This run uses the IHP SG13G2 PDK with a modified .lib file. The gates' delay, capacitance and power values were changed, so the results differ from those of the original IHP SG13G2. The other PDK files (.lef, .gds, wire RC) are unchanged.

File: config.mk
export PLATFORM = ihp-sg13g2
export DESIGN_NAME = clock_autoset
export DESIGN_NICKNAME = d
export VERILOG_FILES = /design/src/rtl/clock_pkg.sv /design/src/rtl/autoset_pulser.sv /design/src/rtl/clock_autoset.sv
export SDC_FILE = /design/constraint.sdc
export NUM_CORES = 1
export LEC_CHECK = 0
export BUFFER_PORTS_ARGS = -buffer_cell sg13g2_buf_4
export CORE_MARGIN = 20
export CORE_UTILIZATION = 47
export DETAILED_ROUTE_END_ITERATION = 7
export LIB_FILES = /design/modified/sg13g2_stdcell_typ_1p20V_25C.lib
export PLACE_DENSITY_LB_ADDON = 0.12
export SLEW_MARGIN = 20
export SYNTH_ARGS = -nofsm -noshare
export SYNTH_HDL_FRONTEND = slang
export SYNTH_SLANG_ARGS = --single-unit
File: constraint.sdc
create_clock -name clk -period 1.5 [get_ports clk]
set_input_delay 0.15 -clock clk [delete_from_list [all_inputs] [get_ports clk]]
set_output_delay 0.15 -clock clk [all_outputs]
set_load 0.03 [all_outputs]
File: src/rtl/clock_pkg.sv
// Shared types and limits for the clock auto-set sequencer.
package clock_pkg;

  typedef enum logic [3:0] {
    IDLE     = 4'd0,
    MIN_CHK  = 4'd1,
    MIN_ADV  = 4'd2,
    MIN_WAIT = 4'd3,
    HRS_CHK  = 4'd4,
    HRS_ADV  = 4'd5,
    HRS_WAIT = 4'd6,
    DAY_CHK  = 4'd7,
    DAY_ADV  = 4'd8,
    DAY_WAIT = 4'd9,
    DONE     = 4'd10
  } autoset_state_e;

  localparam logic [6:0] MIN_MAX   = 7'd59;
  localparam logic [6:0] HRS_MAX   = 7'd11;
  localparam logic [2:0] DAY_MAX   = 3'd6;
  localparam logic [6:0] MAX_STEPS = 7'd91;

endpackage

File: src/rtl/autoset_pulser.sv
// Registers the one-cycle advance pulse and times the settle gap that follows it.
module autoset_pulser #(
  parameter int SETTLE = 1
) (
  input  logic       clk,
  input  logic       rst,
  input  logic [2:0] adv_req,
  output logic [2:0] adv_pulse,
  output logic       settled
);

  localparam logic [2:0] SETTLE_CNT = 3'(SETTLE);

  logic [2:0] pulse_q, pulse_d;
  logic [2:0] cnt_q, cnt_d;

  // Reload the settle timer on every pulse, then count it down to zero.
  always_comb begin
    pulse_d = adv_req;
    cnt_d   = cnt_q;
    if (adv_req != 3'b000) begin
      cnt_d = SETTLE_CNT;
    end else if (cnt_q != 3'd0) begin
      cnt_d = cnt_q - 3'd1;
    end else begin
      cnt_d = cnt_q;
    end
  end

  // Pulse and timer registers.
  always_ff @(posedge clk or negedge rst) begin
    if (!rst) begin
      pulse_q <= 3'b000;
      cnt_q   <= 3'd0;
    end else begin
      pulse_q <= pulse_d;
      cnt_q   <= cnt_d;
    end
  end

  assign adv_pulse = pulse_q;
  assign settled   = (cnt_q == 3'd0);

endmodule

File: src/rtl/clock_autoset.sv
// Drives the clock-core set buttons until live time matches a latched target.
// Optional AUTOSET_TIMEOUT_EN bounds the number of advance pulses per operation.
module clock_autoset
  import clock_pkg::*;
#(
  parameter int SETTLE = 1
) (
  input  logic       clk,
  input  logic       rst,
  input  logic       start,
  input  logic       abort,
  input  logic [6:0] tgt_min,
  input  logic [6:0] tgt_hrs,
  input  logic       tgt_pm,
  input  logic [2:0] tgt_day,
  input  logic [6:0] cur_min,
  input  logic [6:0] cur_hrs,
  input  logic       cur_pm,
  input  logic [2:0] cur_day,
  output logic       timeset,
  output logic       minadv,
  output logic       hrsadv,
  output logic       dayadv,
  output logic       busy,
  output logic       done,
  output logic       err
);

  autoset_state_e state_q, state_d;
  logic [6:0] tmin_q, tmin_d, thrs_q, thrs_d;
  logic       tpm_q, tpm_d;
  logic [2:0] tday_q, tday_d;
  logic       err_d, err_q, done_q, busy_q, timeset_q;
  logic [2:0] adv_req, adv_pulse;
  logic       settled, step_ok;
  logic       min_match, hrs_match, day_match;

`ifdef AUTOSET_TIMEOUT_EN
  logic [6:0] steps_q, steps_d;
  assign step_ok = (steps_q < MAX_STEPS);
`else
  assign step_ok = 1'b1;
`endif

  assign min_match = (cur_min == tmin_q);
  assign hrs_match = (cur_hrs == thrs_q) && (cur_pm == tpm_q);
  assign day_match = (cur_day == tday_q);

  // Phase sequencing; the day is set last since an hour wrap can move it.
  always_comb begin
    state_d = state_q;
    tmin_d  = tmin_q;
    thrs_d  = thrs_q;
    tpm_d   = tpm_q;
    tday_d  = tday_q;
    err_d   = 1'b0;
    case (state_q)
      IDLE: begin
        if (start) begin
          tmin_d = tgt_min;
          thrs_d = tgt_hrs;
          tpm_d  = tgt_pm;
          tday_d = tgt_day;
          if ((tgt_min > MIN_MAX) || (tgt_hrs > HRS_MAX) || (tgt_day > DAY_MAX)) begin
            err_d = 1'b1;
          end else begin
            state_d = MIN_CHK;
          end
        end else begin
          state_d = IDLE;
        end
      end
      MIN_CHK: begin
        if (min_match) begin
          state_d = HRS_CHK;
        end else if (step_ok) begin
          state_d = MIN_ADV;
        end else begin
          err_d   = 1'b1;
          state_d = IDLE;
        end
      end
      MIN_ADV:  state_d = MIN_WAIT;
      MIN_WAIT: state_d = settled ? MIN_CHK : MIN_WAIT;
      HRS_CHK: begin
        if (hrs_match) begin
          state_d = DAY_CHK;
        end else if (step_ok) begin
          state_d = HRS_ADV;
        end else begin
          err_d   = 1'b1;
          state_d = IDLE;
        end
      end
      HRS_ADV:  state_d = HRS_WAIT;
      HRS_WAIT: state_d = settled ? HRS_CHK : HRS_WAIT;
      DAY_CHK: begin
        if (day_match) begin
          state_d = DONE;
        end else if (step_ok) begin
          state_d = DAY_ADV;
        end else begin
          err_d   = 1'b1;
          state_d = IDLE;
        end
      end
      DAY_ADV:  state_d = DAY_WAIT;
      DAY_WAIT: state_d = settled ? DAY_CHK : DAY_WAIT;
      DONE:     state_d = IDLE;
      default:  state_d = IDLE;
    endcase
    if ((state_q != IDLE) && abort) begin
      state_d = IDLE;
      err_d   = 1'b0;
    end else begin
      state_d = state_d;
    end
  end

  assign adv_req = {state_d == DAY_ADV, state_d == HRS_ADV, state_d == MIN_ADV};

`ifdef AUTOSET_TIMEOUT_EN
  // Per-operation pulse budget, cleared when an operation is accepted.
  always_comb begin
    steps_d = steps_q;
    if ((state_q == IDLE) && (state_d == MIN_CHK)) begin
      steps_d = 7'd0;
    end else if (adv_req != 3'b000) begin
      steps_d = steps_q + 7'd1;
    end else begin
      steps_d = steps_q;
    end
  end

  // Pulse budget register.
  always_ff @(posedge clk or negedge rst) begin
    if (!rst) begin
      steps_q <= 7'd0;
    end else begin
      steps_q <= steps_d;
    end
  end
`endif

  // State, latched target and registered status outputs.
  always_ff @(posedge clk or negedge rst) begin
    if (!rst) begin
      state_q   <= IDLE;
      tmin_q    <= 7'd0;
      thrs_q    <= 7'd0;
      tpm_q     <= 1'b0;
      tday_q    <= 3'd0;
      err_q     <= 1'b0;
      done_q    <= 1'b0;
      busy_q    <= 1'b0;
      timeset_q <= 1'b0;
    end else begin
      state_q   <= state_d;
      tmin_q    <= tmin_d;
      thrs_q    <= thrs_d;
      tpm_q     <= tpm_d;
      tday_q    <= tday_d;
      err_q     <= err_d;
      done_q    <= (state_d == DONE);
      busy_q    <= (state_d != IDLE);
      timeset_q <= (state_d != IDLE);
    end
  end

  autoset_pulser #(.SETTLE(SETTLE)) u_pulser (
    .clk       (clk),
    .rst       (rst),
    .adv_req   (adv_req),
    .adv_pulse (adv_pulse),
    .settled   (settled)
  );

  assign minadv  = adv_pulse[0];
  assign hrsadv  = adv_pulse[1];
  assign dayadv  = adv_pulse[2];
  assign timeset = timeset_q;
  assign busy    = busy_q;
  assign done    = done_q;
  assign err     = err_q;

endmodule

File: ihp-sg13g2_excerpts/config.mk
# Some lines of ihp-sg13g2/config.mk
# The design's config.mk overrides what is set with ?=.
export DONT_USE_CELLS += \
sg13g2_lgcp_1 \
sg13g2_sighold \
sg13g2_slgcp_1 \
sg13g2_dfrbp_2
export IO_PLACER_V ?= Metal2
export IO_PLACER_H ?= Metal3
export MIN_ROUTING_LAYER    ?= Metal2
export MAX_ROUTING_LAYER    ?= Metal5
File: ihp-sg13g2_excerpts/tech.lef
# Some lines of ihp-sg13g2/lef/sg13g2_tech.lef
LAYER Metal2
  TYPE ROUTING ;
  DIRECTION VERTICAL ;
  PITCH 0.48 ;
  WIDTH 0.20 ;
END Metal2
LAYER Metal3
  TYPE ROUTING ;
  DIRECTION HORIZONTAL ;
  PITCH 0.42 ;
  WIDTH 0.20 ;
END Metal3
LAYER Metal4
  TYPE ROUTING ;
  DIRECTION VERTICAL ;
  PITCH 0.48 ;
  WIDTH 0.20 ;
END Metal4
LAYER Metal5
  TYPE ROUTING ;
  DIRECTION HORIZONTAL ;
  PITCH 0.42 ;
  WIDTH 0.20 ;
END Metal5
# Some lines of ihp-sg13g2/lef/sg13g2_stdcell.lef
SITE CoreSite
  CLASS CORE ;
  SIZE 0.48 BY 3.78 ;
END CoreSite
File: ihp-sg13g2_excerpts/setRC.tcl
# Some lines of ihp-sg13g2/setRC.tcl
# kohm/um and pF/um, for estimates until the routed wires are extracted.
set_layer_rc -layer Metal2 -resistance 2.53519E-03 -capacitance 1.69121E-04
set_layer_rc -layer Metal3 -resistance 1.54329E-03 -capacitance 1.82832E-04
set_layer_rc -layer Metal4 -resistance 6.31424E-04 -capacitance 1.66454E-04
set_layer_rc -layer Metal5 -resistance 6.84051E-04 -capacitance 8.57431E-05
set_wire_rc -signal -resistance 2.07259E-03 -capacitance 1.73072E-04
set_wire_rc -clock -resistance 2.48603E-03 -capacitance 1.44812E-04
File: ihp-sg13g2_excerpts/modified/cells.lib
/* modified .lib: these are not the original PDK's values */
/* An excerpt, not the whole library; the values are the modified ones that the flow read. Cells:
   for some kinds of gate, the type with the most total area after synthesis. It also covers part of
   the worst setup path after synthesis. Some of that path's arcs have their delay table, with only
   the index points near the path's slews and loads. Where several tables fit an arc's edges, the
   slowest sets its delay; tables that set no delay on this path are left out. Further tables are
   examples, with their first few index points only. Everything else is left out. */
/* /design/modified/sg13g2_stdcell_typ_1p20V_25C.lib (modified) */
library (sg13g2_stdcell_typ_1p20V_25C) {
  delay_model : table_lookup;
  capacitive_load_unit (1,pf);
  leakage_power_unit : "1pW";
  time_unit : "1ns";
  voltage_unit : "1V";
  input_threshold_pct_fall : 50;
  input_threshold_pct_rise : 50;
  nom_voltage : 1.2;
  output_threshold_pct_fall : 50;
  output_threshold_pct_rise : 50;
  slew_lower_threshold_pct_fall : 20;
  slew_lower_threshold_pct_rise : 20;
  slew_upper_threshold_pct_fall : 80;
  slew_upper_threshold_pct_rise : 80;
  power_lut_template (POWER_7x7ds1) {
    variable_1 : input_transition_time;
    variable_2 : total_output_net_capacitance;
  }
  lu_table_template (TIMING_DELAY_7x7ds1) {
    variable_1 : input_net_transition;
    variable_2 : total_output_net_capacitance;
  }
  power_lut_template (passive_POWER_7x1ds1) {
    variable_1 : input_transition_time;
  }
  cell (sg13g2_a221oi_1) {
    area : 14.5152;
    cell_leakage_power : 82.0851;
    pin (Y) {
      direction : "output";
      function : "!((A1*A2)+(B1*B2)+C1)";
      timing () {
        related_pin : "C1";
        timing_sense : negative_unate;
        timing_type : combinational;
        when : "(A1 * !A2 * !B1 * !B2)";
        cell_fall (TIMING_DELAY_7x7ds1) {
          index_1 ("0.0966, 0.174");
          index_2 ("0.001, 0.0234, 0.039");
          values ( \
            "0.0482283, 0.118257, 0.154215", \
            "0.0612966, 0.151943, 0.194037" \
          );
        }
      }
    }
    pin (A1) {
      direction : "input";
      capacitance : 0.00370819;
      rise_capacitance : 0.00367656;
      fall_capacitance : 0.00373981;
    }
    pin (A2) {
      direction : "input";
      capacitance : 0.00375309;
      rise_capacitance : 0.00381345;
      fall_capacitance : 0.00369274;
    }
    pin (B1) {
      direction : "input";
      capacitance : 0.00365566;
      rise_capacitance : 0.00364526;
      fall_capacitance : 0.00366606;
    }
    pin (B2) {
      direction : "input";
      capacitance : 0.00377574;
      rise_capacitance : 0.00385656;
      fall_capacitance : 0.00369493;
    }
    pin (C1) {
      direction : "input";
      capacitance : 0.00356988;
      rise_capacitance : 0.00366671;
      fall_capacitance : 0.00347304;
    }
  }
  cell (sg13g2_and3_1) {
    area : 12.7008;
    cell_leakage_power : 102.663;
    pin (X) {
      direction : "output";
      function : "(A*B*C)";
      timing () {
        related_pin : "B";
        timing_sense : positive_unate;
        timing_type : combinational;
        cell_fall (TIMING_DELAY_7x7ds1) {
          index_1 ("0.0966, 0.174");
          index_2 ("0.001, 0.0234");
          values ( \
            "0.0830234, 0.130562", \
            "0.102678, 0.151599" \
          );
        }
      }
    }
    pin (A) {
      direction : "input";
      capacitance : 0.00225679;
      rise_capacitance : 0.00225045;
      fall_capacitance : 0.00226312;
    }
    pin (B) {
      direction : "input";
      capacitance : 0.00223782;
      rise_capacitance : 0.00227531;
      fall_capacitance : 0.00220034;
    }
    pin (C) {
      direction : "input";
      capacitance : 0.00224501;
      rise_capacitance : 0.00229318;
      fall_capacitance : 0.00219683;
    }
  }
  cell (sg13g2_buf_8) {
    area : 23.5872;
    cell_leakage_power : 581.86;
    pin (X) {
      direction : "output";
      function : "A";
      timing () {
        related_pin : "A";
        timing_sense : positive_unate;
        timing_type : combinational;
        cell_rise (TIMING_DELAY_7x7ds1) {
          index_1 ("0.0186, 0.0966");
          index_2 ("0.001, 0.1872, 0.312");
          values ( \
            "0.0486072, 0.111979, 0.150143", \
            "0.0815003, 0.145895, 0.183929" \
          );
        }
      }
    }
    pin (A) {
      direction : "input";
      capacitance : 0.00788052;
      rise_capacitance : 0.00801214;
      fall_capacitance : 0.0077489;
    }
  }
  cell (sg13g2_dfrbpq_1) {
    area : 48.9888;
    cell_leakage_power : 311.415;
    pin (Q) {
      direction : "output";
      function : "IQ";
      timing () {
        related_pin : "CLK";
        timing_sense : non_unate;
        timing_type : rising_edge;
        cell_rise (TIMING_DELAY_7x7ds1) {
          index_1 ("0.0186, 0.0966");
          index_2 ("0.0234, 0.039");
          values ( \
            "0.347843, 0.415849", \
            "0.407732, 0.47592" \
          );
        }
      }
    }
    pin (CLK) {
      direction : "input";
      capacitance : 0.00254811;
      rise_capacitance : 0.0027318;
      fall_capacitance : 0.00233379;
      internal_power () {
        rise_power (passive_POWER_7x1ds1) {
          index_1 ("0.0186, 0.0966");
          values ( \
            "0.00695948, 0.00671611" \
          );
        }
      }
    }
    pin (D) {
      direction : "input";
      capacitance : 0.00130605;
      rise_capacitance : 0.00129677;
      fall_capacitance : 0.00131534;
    }
    pin (RESET_B) {
      direction : "input";
      capacitance : 0.00467973;
      rise_capacitance : 0.00468886;
      fall_capacitance : 0.00467211;
    }
    ff (IQ,IQN) {
      clear : "RESET_B'";
      clocked_on : "CLK";
      next_state : "D";
    }
  }
  cell (sg13g2_inv_1) {
    area : 5.4432;
    cell_leakage_power : 35.9118;
    pin (Y) {
      direction : "output";
      function : "!(A)";
      timing () {
        related_pin : "A";
        timing_sense : negative_unate;
        timing_type : combinational;
        cell_fall (TIMING_DELAY_7x7ds1) {
          index_1 ("0.0966, 0.174, 0.3294, 0.6408");
          index_2 ("0.001, 0.0234");
          values ( \
            "0.0408747, 0.121385", \
            "0.051919, 0.156452", \
            "0.0658871, 0.208925", \
            "0.0850433, 0.286435" \
          );
        }
      }
    }
    pin (A) {
      direction : "input";
      capacitance : 0.00260938;
      rise_capacitance : 0.00265647;
      fall_capacitance : 0.0025623;
    }
  }
  cell (sg13g2_mux2_1) {
    area : 18.144;
    cell_leakage_power : 221.705;
    pin (X) {
      direction : "output";
      function : "(!S*A0)+(S*A1)";
      timing () {
        related_pin : "A0";
        timing_sense : positive_unate;
        timing_type : combinational;
        cell_rise (TIMING_DELAY_7x7ds1) {
          index_1 ("0.0186, 0.0966");
          index_2 ("0.001, 0.0234, 0.039");
          values ( \
            "0.0847611, 0.160528, 0.208152", \
            "0.122863, 0.198986, 0.246714" \
          );
        }
      }
      internal_power () {
        related_pin : "S";
        rise_power (POWER_7x7ds1) {
          index_1 ("0.0186, 0.0966, 0.174");
          index_2 ("0.001, 0.0234");
          values ( \
            "0.00726142, 0.0075659", \
            "0.00718834, 0.00747738", \
            "0.00716338, 0.00739578" \
          );
        }
      }
    }
    pin (A0) {
      direction : "input";
      capacitance : 0.00364252;
      rise_capacitance : 0.00369814;
      fall_capacitance : 0.00358688;
    }
    pin (A1) {
      direction : "input";
      capacitance : 0.00377884;
      rise_capacitance : 0.00383424;
      fall_capacitance : 0.00372344;
    }
    pin (S) {
      direction : "input";
      capacitance : 0.00661591;
      rise_capacitance : 0.00667653;
      fall_capacitance : 0.00655528;
    }
  }
  cell (sg13g2_nand4_1) {
    area : 10.8864;
    cell_leakage_power : 52.1959;
    pin (Y) {
      direction : "output";
      function : "!(A*B*C*D)";
      timing () {
        related_pin : "C";
        timing_sense : negative_unate;
        timing_type : combinational;
        cell_fall (TIMING_DELAY_7x7ds1) {
          index_1 ("0.0186, 0.0966, 0.174");
          index_2 ("0.001, 0.0234");
          values ( \
            "0.0910682, 0.295681", \
            "0.120566, 0.330167", \
            "0.141177, 0.360145" \
          );
        }
      }
    }
    pin (A) {
      direction : "input";
      capacitance : 0.00264135;
      rise_capacitance : 0.00267027;
      fall_capacitance : 0.00261241;
    }
    pin (B) {
      direction : "input";
      capacitance : 0.00276951;
      rise_capacitance : 0.00285842;
      fall_capacitance : 0.00268059;
    }
    pin (C) {
      direction : "input";
      capacitance : 0.00278674;
      rise_capacitance : 0.00288735;
      fall_capacitance : 0.00268614;
    }
    pin (D) {
      direction : "input";
      capacitance : 0.00275939;
      rise_capacitance : 0.00287157;
      fall_capacitance : 0.00264723;
    }
  }
  cell (sg13g2_nor2_1) {
    area : 7.2576;
    cell_leakage_power : 50.5833;
    pin (Y) {
      direction : "output";
      function : "!(A+B)";
    }
    pin (A) {
      direction : "input";
      capacitance : 0.00334475;
      rise_capacitance : 0.0033134;
      fall_capacitance : 0.0033761;
    }
    pin (B) {
      direction : "input";
      capacitance : 0.00321097;
      rise_capacitance : 0.00329205;
      fall_capacitance : 0.00312987;
    }
  }
  cell (sg13g2_nor4_1) {
    area : 10.8864;
    pin (Y) {
      direction : "output";
      function : "!(A+B+C+D)";
      timing () {
        related_pin : "C";
        timing_sense : negative_unate;
        timing_type : combinational;
        cell_rise (TIMING_DELAY_7x7ds1) {
          index_1 ("0.0186, 0.0966");
          index_2 ("0.001, 0.0234");
          values ( \
            "0.123992, 0.462976", \
            "0.154389, 0.495791" \
          );
        }
      }
    }
    pin (A) {
      direction : "input";
      capacitance : 0.00328543;
      rise_capacitance : 0.00324764;
      fall_capacitance : 0.0033232;
    }
    pin (B) {
      direction : "input";
      capacitance : 0.0033033;
      rise_capacitance : 0.00329326;
      fall_capacitance : 0.00331333;
    }
    pin (C) {
      direction : "input";
      capacitance : 0.00326956;
      rise_capacitance : 0.00328479;
      fall_capacitance : 0.00325433;
    }
    pin (D) {
      direction : "input";
      capacitance : 0.00311585;
      rise_capacitance : 0.00321691;
      fall_capacitance : 0.0030148;
    }
  }
  cell (sg13g2_o21ai_1) {
    area : 9.072;
    cell_leakage_power : 82.316;
    pin (Y) {
      direction : "output";
      function : "!((A1+A2)*B1)";
      timing () {
        related_pin : "A1";
        timing_sense : negative_unate;
        timing_type : combinational;
        cell_rise (TIMING_DELAY_7x7ds1) {
          index_1 ("0.0186, 0.0966, 0.174");
          index_2 ("0.001, 0.0234");
          values ( \
            "0.0614942, 0.205737", \
            "0.0877204, 0.235549", \
            "0.104773, 0.261064" \
          );
        }
      }
    }
    pin (A1) {
      direction : "input";
      capacitance : 0.00354013;
      rise_capacitance : 0.00363739;
      fall_capacitance : 0.00344287;
    }
    pin (A2) {
      direction : "input";
      capacitance : 0.00350763;
      rise_capacitance : 0.00370392;
      fall_capacitance : 0.00331134;
    }
    pin (B1) {
      direction : "input";
      capacitance : 0.00337011;
      rise_capacitance : 0.0034646;
      fall_capacitance : 0.00327562;
    }
  }
  cell (sg13g2_or2_1) {
    area : 9.072;
    cell_leakage_power : 63.1923;
    pin (X) {
      direction : "output";
      function : "(A+B)";
      timing () {
        related_pin : "A";
        timing_sense : positive_unate;
        timing_type : combinational;
        cell_rise (TIMING_DELAY_7x7ds1) {
          index_1 ("0.0966, 0.174, 0.3294");
          index_2 ("0.001, 0.0234");
          values ( \
            "0.142166, 0.243243", \
            "0.178595, 0.280993", \
            "0.231326, 0.336606" \
          );
        }
      }
    }
    pin (A) {
      direction : "input";
      capacitance : 0.00229594;
      rise_capacitance : 0.00228715;
      fall_capacitance : 0.00230472;
    }
    pin (B) {
      direction : "input";
      capacitance : 0.00213632;
      rise_capacitance : 0.00218453;
      fall_capacitance : 0.0020881;
    }
  }
  cell (sg13g2_xnor2_1) {
    area : 14.5152;
    cell_leakage_power : 112.965;
    pin (Y) {
      direction : "output";
      function : "!(A^B)";
      timing () {
        related_pin : "A";
        timing_sense : non_unate;
        timing_type : combinational;
        cell_rise (TIMING_DELAY_7x7ds1) {
          index_1 ("0.0186, 0.0966");
          index_2 ("0.001, 0.0234");
          values ( \
            "0.0473246, 0.162181", \
            "0.0712859, 0.190167" \
          );
        }
      }
      internal_power () {
        related_pin : "B";
        rise_power (POWER_7x7ds1) {
          index_1 ("0.0186, 0.0966");
          index_2 ("0.001, 0.0234, 0.039");
          values ( \
            "0.00898877, 0.00895141, 0.00874748", \
            "0.00860774, 0.00878589, 0.0087426" \
          );
        }
      }
    }
    pin (A) {
      direction : "input";
      capacitance : 0.00550935;
      rise_capacitance : 0.00554188;
      fall_capacitance : 0.00547683;
    }
    pin (B) {
      direction : "input";
      capacitance : 0.00498654;
      rise_capacitance : 0.00500742;
      fall_capacitance : 0.00496567;
    }
  }
}
The following results are with the modified .lib, not the original.
Yosys cells after proc, flatten, opt, wreduce, memory -nomap -nowiden
Index checks and enable logic that the tools add are counted.
- order comparisons: 3
- multiplexer cells: 16
- reduce and logical (&&, ||, !) cells: 12
- $add $sub $neg: 1
- eq/ne operators: 17
- operator list (cell ; number):
    one-hot mux 4 bit (10 select lines) ; 1
    == test 4 x 3 -> 1 bit, second input constant ; 5
    == test 4 bit, second input constant ; 4
    2-to-1 mux 4 bit ; 4
    == test 7 bit ; 2
    == test 4 x 2 -> 1 bit, second input constant ; 3
    2-to-1 mux 3 bit ; 3
    2-to-1 mux 2 bit ; 4
    nonzero test 4 bit ; 2
    > comparator 7 x 4 -> 1 bit, second input constant ; 1
    > comparator 7 x 6 -> 1 bit, second input constant ; 1
    nonzero test 3 bit ; 2
    == test 4 x 1 -> 1 bit, second input constant ; 1
    logical NOT 4 bit ; 1
    2-to-1 mux 1 bit ; 4
    == test 3 bit ; 1
    > comparator 3 bit, second input constant ; 1
    logical NOT 3 bit ; 1
    subtractor 3 x 1 -> 3 bit, second input constant ; 1
    logical AND 1 bit ; 2
    logical OR 1 bit ; 2
    AND reduction 2 bit ; 1
    nonzero test 2 bit ; 1
    == test 1 bit ; 1
- register bits after elaboration: 31

Longest topological paths before layout
- depth after elaboration: 10
- gate-level depth with buffers: 8
- depth with buffers taken out: 7

By module
From an unflattened synthesis, not the netlist that was laid out.
- cell total of the unflattened synthesis: 140
- area, all modules: 2830.5 µm²
- by module, submodules not included (module ; area each (µm²) ; instances ; sequential area each (µm²) ; cells each):
    clock_autoset ; 2438.6 ; 1 ; 1224.7 ; 123
    autoset_pulser ; 391.9 ; 1 ; 293.9 ; 17

Worst setup path after synthesis
Ideal clock, no wire load.
- kind: reg-to-reg
- start point: register state_q[1]
- end point: register u_pulser.cnt_q[1]
- data arrival time: 1341 ps
- required time: 1317 ps
- library setup time: 183 ps
- clock period less this slack: 1524 ps
- cell stages (with the launch flop): 8
- slack: -24 ps
- cells stage by stage: dfrbpq_1 -> inv_1 -> nor4_1 -> a221oi_1 -> nor2b_1 -> or2_1 -> nand4_1 -> and3_1
- longest elaborated chain between the ends: 7
- elaborated cells on any way between the ends: 22
- classes of those cells: 12 x eq/ne; 5 x mux; 5 x reduce/logical
- RTL lines (what ; RTL line ; text):
    start, declared ; clock_autoset.sv:29 ; autoset_state_e state_q, state_d;
    start signal, assigned ; clock_autoset.sv:158 ; state_q <= state_d;
    2-to-1 mux 4 bit ; clock_autoset.sv:64 ; if ((tgt_min > MIN_MAX) || (tgt_hrs > HRS_MAX) || (tgt_day > DAY_MAX)) begin
    2-to-1 mux 4 bit ; clock_autoset.sv:59 ; if (start) begin
    one-hot mux 4 bit (10 select lines) ; clock_autoset.sv:57 ; case (state_q)
    2-to-1 mux 4 bit * ; clock_autoset.sv:112 ; if ((state_q != IDLE) && abort) begin
    == test 4 x 2 -> 1 bit (tied with other cells) ; clock_autoset.sv:120 ; assign adv_req = {state_d == DAY_ADV, state_d == HRS_ADV, state_d == MIN_ADV};
    nonzero test 3 bit * ; autoset_pulser.sv:21 ; if (adv_req != 3'b000) begin
    2-to-1 mux 3 bit or nonzero test 2 bit (tied branches) ; -- ;
    end signal, assigned ; autoset_pulser.sv:37 ; cnt_q <= cnt_d;
    end, declared ; autoset_pulser.sv:15 ; logic [2:0] cnt_q, cnt_d;
Every way passes the cells marked *; elsewhere a longest branch is shown, timed or not.
A chain may end at the register's enable or synchronous reset.

Worst setup path after layout
- start point: register thrs_q[3]
- end point: register u_pulser.cnt_q[2]
- longest elaborated chain between the ends: 8
- elaborated cells on any way between the ends: 11
- classes of those cells: 4 x eq/ne; 4 x mux; 3 x reduce/logical
- RTL lines (what ; RTL line ; text):
    start, declared ; clock_autoset.sv:30 ; logic [6:0] tmin_q, tmin_d, thrs_q, thrs_d;
    start signal, assigned ; clock_autoset.sv:160 ; thrs_q <= thrs_d;
    == test 7 bit * ; clock_autoset.sv:46 ; assign hrs_match = (cur_hrs == thrs_q) && (cur_pm == tpm_q);
    logical AND 1 bit * ; clock_autoset.sv:46 ;
    2-to-1 mux 2 bit * ; clock_autoset.sv:86 ; if (hrs_match) begin
    one-hot mux 4 bit (10 select lines) * ; clock_autoset.sv:57 ;
    2-to-1 mux 4 bit * ; clock_autoset.sv:112 ;
    == test 4 bit * ; clock_autoset.sv:120 ;
    net adv_req[2] ; clock_autoset.sv:34 ; logic [2:0] adv_req, adv_pulse;
    nonzero test 3 bit * ; autoset_pulser.sv:21 ;
    2-to-1 mux 3 bit or nonzero test 2 bit (tied branches) ; -- ;
Mark *: on every way through the listed nets, which the timed path passes. The rest lies on a longest branch.

The excerpt's cells in the synthesized netlist
- cells by type (cell type ; number ; total area (µm²)):
    dfrbpq_1 ; 31 ; 1518.7
    mux2_1 ; 17 ; 308.4
    xnor2_1 ; 11 ; 159.7
    nor2_1 ; 10 ; 72.6
    nand4_1 ; 6 ; 65.3
    nor4_1 ; 6 ; 65.3
    inv_1 ; 9 ; 49.0
    a221oi_1 ; 3 ; 43.5
    and3_1 ; 2 ; 25.4
    buf_8 ; 1 ; 23.6
    o21ai_1 ; 2 ; 18.1
    or2_1 ; 2 ; 18.1
    other types (17) ; 45 ; 491.7
    all cells ; 145 ; 2859.5

Cell delays on the worst setup path before layout
Ideal clock, no wire load.
- kind: reg-to-reg
- launch clock arrival: 0.0000 ns
- arcs (cell type ; arc ; transitions ; input transition (ns) ; output load (pF) ; cell delay (ns) ; output arrival (ns)):
    dfrbpq_1 ; CLK->Q ; rise->rise ; 0.0000 ; 0.0254 ; 0.3423 ; 0.3423
    inv_1 ; A->Y ; rise->fall ; 0.1746 ; 0.0103 ; 0.0956 ; 0.4379
    nor4_1 ; C->Y ; fall->rise ; 0.0684 ; 0.0037 ; 0.1839 ; 0.6218
    a221oi_1 ; C1->Y ; rise->fall ; 0.1625 ; 0.0031 ; 0.0677 ; 0.6895
    nor2b_1 ; A->Y ; fall->rise ; 0.0790 ; 0.0149 ; 0.1795 ; 0.8690
    or2_1 ; A->X ; rise->rise ; 0.1844 ; 0.0029 ; 0.1908 ; 1.0598
    nand4_1 ; C->Y ; rise->fall ; 0.0438 ; 0.0096 ; 0.1801 ; 1.2399
    and3_1 ; B->X ; fall->fall ; 0.1646 ; 0.0013 ; 0.1010 ; 1.3409
- data arrival time: 1.3409 ns
- required time: 1.3166 ns
- slack: -0.0242 ns

The following results are with the modified .lib, not the original.
==> run_results.csv <==
group,metric,value,unit
run_status,status,"finished with violations",
run_status,violations,"negative setup slack",
synthesis,synthSimpleGateAreaFrac,18.3,%
synthesis,yosysUniqueCellTypes,29,
hold_path,worstHoldPathType,"in2reg",
critical_path,r2r_slack,-0.02,ns
synthesis,synthTopCellsByArea,"dfrbpq_1 (53%), mux2_1 (11%), xnor2_1 (5.6%)",
finish,final_area,4080,um^2
placed_design,portBuffers,46,
synthesis,synth.net_count,185,
sta,final_max_slew_viol_count,0,
floorplanning,rows,19,
critical_path,cp-end-kind,"flop",
routing,drtIter0Drc,77,
power_and_ir_drop,seqPwrFrac,47.6,%
critical_path,cp-startpoint,"thrs_q[3]",
synthesis,yosysMostFrequentCell,"dfrbpq_1",
finish,multi_input_area,1310,um^2
global_route,antenna_found_initial,0,
synthesis,synthMuxAreaShare,11.5,%
synthesis,avgSynthCellArea,19.7,um^2
synthesis,synth_cells,145,
clock_network,worstSkewPairLatency,0.18,ns
floorplanning,fp.dieW,118,um
synthesis,yosysTopAreaCellShare,53.1,%
finish,antennaDiodeCount,0,
finish,areaGrowthSynthToFinish,42.6,%
sta,slew_headroom,91.9,%
clock_network,cts-root-buf,"buf_4",
sta,hold_violations,0,
synthesis,yosysSeqAreaShare,53.1,%
global_route,grt_pass1_wl,9510,um
synthesis,synth_comb_area_leader,"simple AND/OR/NAND/NOR gates",
global_route,grt_use_total,6.48,%
sta,drv_fanout,0,
sta,worst_slack,-0.0167,ns
synthesis,synthTopCellsByCount,"dfrbpq_1 (31), mux2_1 (17), xnor2_1 (11)",
critical_path,r2r-end,"u_pulser.cnt_q[2]",
placed_design,place_congestion,0.536,
critical_path,cp_max_fo,4,
power_and_ir_drop,p_sw,757,uW
finish,drive_above_1_share,38.9,%
routing,viasPerCell,5.57,
routing,wirelength,6310,um
critical_path,critPathRequiredTime,1.50,ns
floorplanning,die_y,118,um
routing,final_antenna_net_count,0,
synthesis,synth_seq_cells,31,
routing,route.detailed.drc,0,
finish,fin_util,73.0,%
clock_network,cts-htree-levels,3,
run,max-cap-violations,0,
power_and_ir_drop,total_power,2350,uW
sta,finalClockSkew,0.00509,ns
finish,nets,280,
floorplanning,ios,47,
global_route,grt_remaining_overflow,0,
sta,setup_tns,-0.0306,ns
routing,first_pass_iters,4,
routing,wl_metal2,3520,um
finish,seq_area,1540,um^2
critical_path,r2r-start,"thrs_q[3]",
global_route,grt_pass1_vias,1454,
power_and_ir_drop,p_int,1600,uW
sta,max_freq,659,MHz
clock_network,cts.clk_slew.worst_paths,0.03,ns
synthesis,synth-warning-count,1,
synthesis,synth-xor-area-share,9.64,%
routing,vias,1331,
sta,rsz0062_at_grt,"true",
sta,finalCritPeriodShare,101,%
synthesis,synth_compound_area_share,3.55,%
power_and_ir_drop,combPwrFrac,39.1,%
critical_path,crit_end,"u_pulser.cnt_q[2]",
floorplanning,start_util,51.2,%
sta,setup_viol,3,
floorplanning,num_tap_cells,0,
routing,dr_wl_metal3,2470,um
power_and_ir_drop,vdd_ir_drop_max,4.69,mV
floorplanning,coreArea,5580,um^2
clock_network,cts.sinks,31,
placed_design,place_area,3740,um^2
power_and_ir_drop,power_frac_clock,13.3,%
critical_path,cp.arrival,1.52,ns
placed_design,hpwl,5050,um
global_route,grt_max_degree,9,
power_and_ir_drop,power_density,577,nW/um^2
clock_network,tritoncts,"done",
synthesis,synth_area,2860,um^2
critical_path,path_class,"reg2reg",
sta,worst_slew_pin_slew,0.203,ns
synthesis,yosys.area.top_type,"dfrbpq_1",
critical_path,start_kind,"flop",
synthesis,synthFlopType,"dfrbpq_1",
placed_design,placedCellCount,218,
floorplanning,die_area,13900,um^2
critical_path,reg2reg_depth,9,
sta,fin_crit,1.52,ns
finish,finalNonFillerCells,239,
power_and_ir_drop,leakage,0.101,uW
routing,routedWlPerCell,26.4,um
clock_network,cts_made_buffers,9,
routing,dr_wl_metal4,320,um
power_and_ir_drop,p_sw_share,32.2,%
finish,num-fill-cells,255,
clock_network,clockBufferDepth,2,
## layer usage
metal / vias to the layer above / GRT usage (%) / part of all wire, %
Metal1: 720 / - / -
Metal2: 563 / 16.8 / 56
Metal3: 48 / 9.60 / 39
Metal4: 0 / 0.546 / 5.1
Metal5: - / 0 / 0
## cells in the final DEF, fill, tap and decap left out
master     n
or2_1      2
a21oi_1    3
buf_4     58
nand3b_1   2
buf_1     33
xor2_1     8
nand2b_2   1
dfrbpq_1  20
nor2b_1    1
mux2_2     1
a21o_1     1
mux2_1    17
buf_2      5
nand2_2    1
nand3_1    3
xnor2_1   11
dfrbpq_2  11
and3_1     2
nor2b_2    1
and4_1     1
buf_8      2
nand2b_1   3
o21ai_1    2
nor2_2     4
and2_1     1
nor3_1     2
nand4_1    6
nor4_2     4
nor3_2     5
nor2_1     7
nand2_1    6
nor4_1     2
inv_1     10
a221oi_1   3
## cells by family (layout without fill, tap and decap cells)
kind of cell | after synthesis | count (layout)
buf+inv | 14 | 108
xor+xnor | 19 | 19
mux | 18 | 18
compound gates | 9 | 9
flops | 31 | 31
simple gates | 54 | 54
## how the worst min path moves through the flow
stage / start / end / slack (ns) / depth (start not counted)
2_1_floorplan: rst / done / 0.30 / 0
3_3_place_gp: tgt_min[0] / tmin_q[0] / 0.37 / 2
3_5_place_dp: tgt_pm / tpm_q / 0.37 / 2
4_1_cts: tgt_day[0] / tday_q[0] / 0.17 / 2
5_1_grt: tgt_day[0] / tday_q[0] / 0.17 / 2
6_report: tgt_day[0] / tday_q[0] / 0.18 / 2
## sequential cells by signal, summed over array words and instances, names as in the netlist
| name | flops |
|---|---|
| state_q | 4 |
| u_pulser.adv_pulse | 3 |
| err | 1 |
| u_pulser.cnt_q | 3 |
| tmin_q | 7 |
| timeset | 1 |
| tpm_q | 1 |
| done | 1 |
| tday_q | 3 |
| thrs_q | 7 |
## timing repair
action / 4_1_cts / 5_1_grt
setup buffers: 8 / 3
gates resized for setup: 12 / 15
setup endpoints to repair: 6 / 9
hold buffers: 0 / 0
pin swaps: 11 / 14
## power by group through the flow
| stage | sequential, uW | combinational [uW] | clock [uW] |
|---|---|---|---|
| finish | 1120 | 920 | 313 |
| global placement | 1100 | 819 | 0 |
| detailed placement | 1110 | 848 | 0 |
| global route | 1140 | 1010 | 355 |
| floorplan | 1110 | 538 | 0 |
| CTS | 1120 | 886 | 324 |
## critical path, stage by stage, from the launching register on
cell,delay [ns]
dfrbpq_1,0.30
xor2_1,0.11
nor4_2,0.21
nand4_1,0.17
nand4_1,0.12
buf_2,0.10
nor3_2,0.05
buf_2,0.08
nor3_2,0.09
and3_1,0.11
## stage by stage
stage / setup slack [ns] / hold slack, ns
final: -0.0167 / 0.182
after global routing: -0.137 / 0.169
after CTS: -0.000439 / 0.173
after detailed placement: -0.0686 / 0.374
after global placement: -0.0516 / 0.369
after floorplan: 0.0259 / 0.302
## cell type report
cell class | count | area share [%]
Timing Repair Buffer | 89 | 25.6
Clock inverter | 1 | 0.133
Multi-Input combinational cell | 100 | 32.2
Clock buffer | 9 | 3.20
Sequential cell | 31 | 37.7
Inverter | 9 | 1.20
Power figures use the tool's default switching activity.
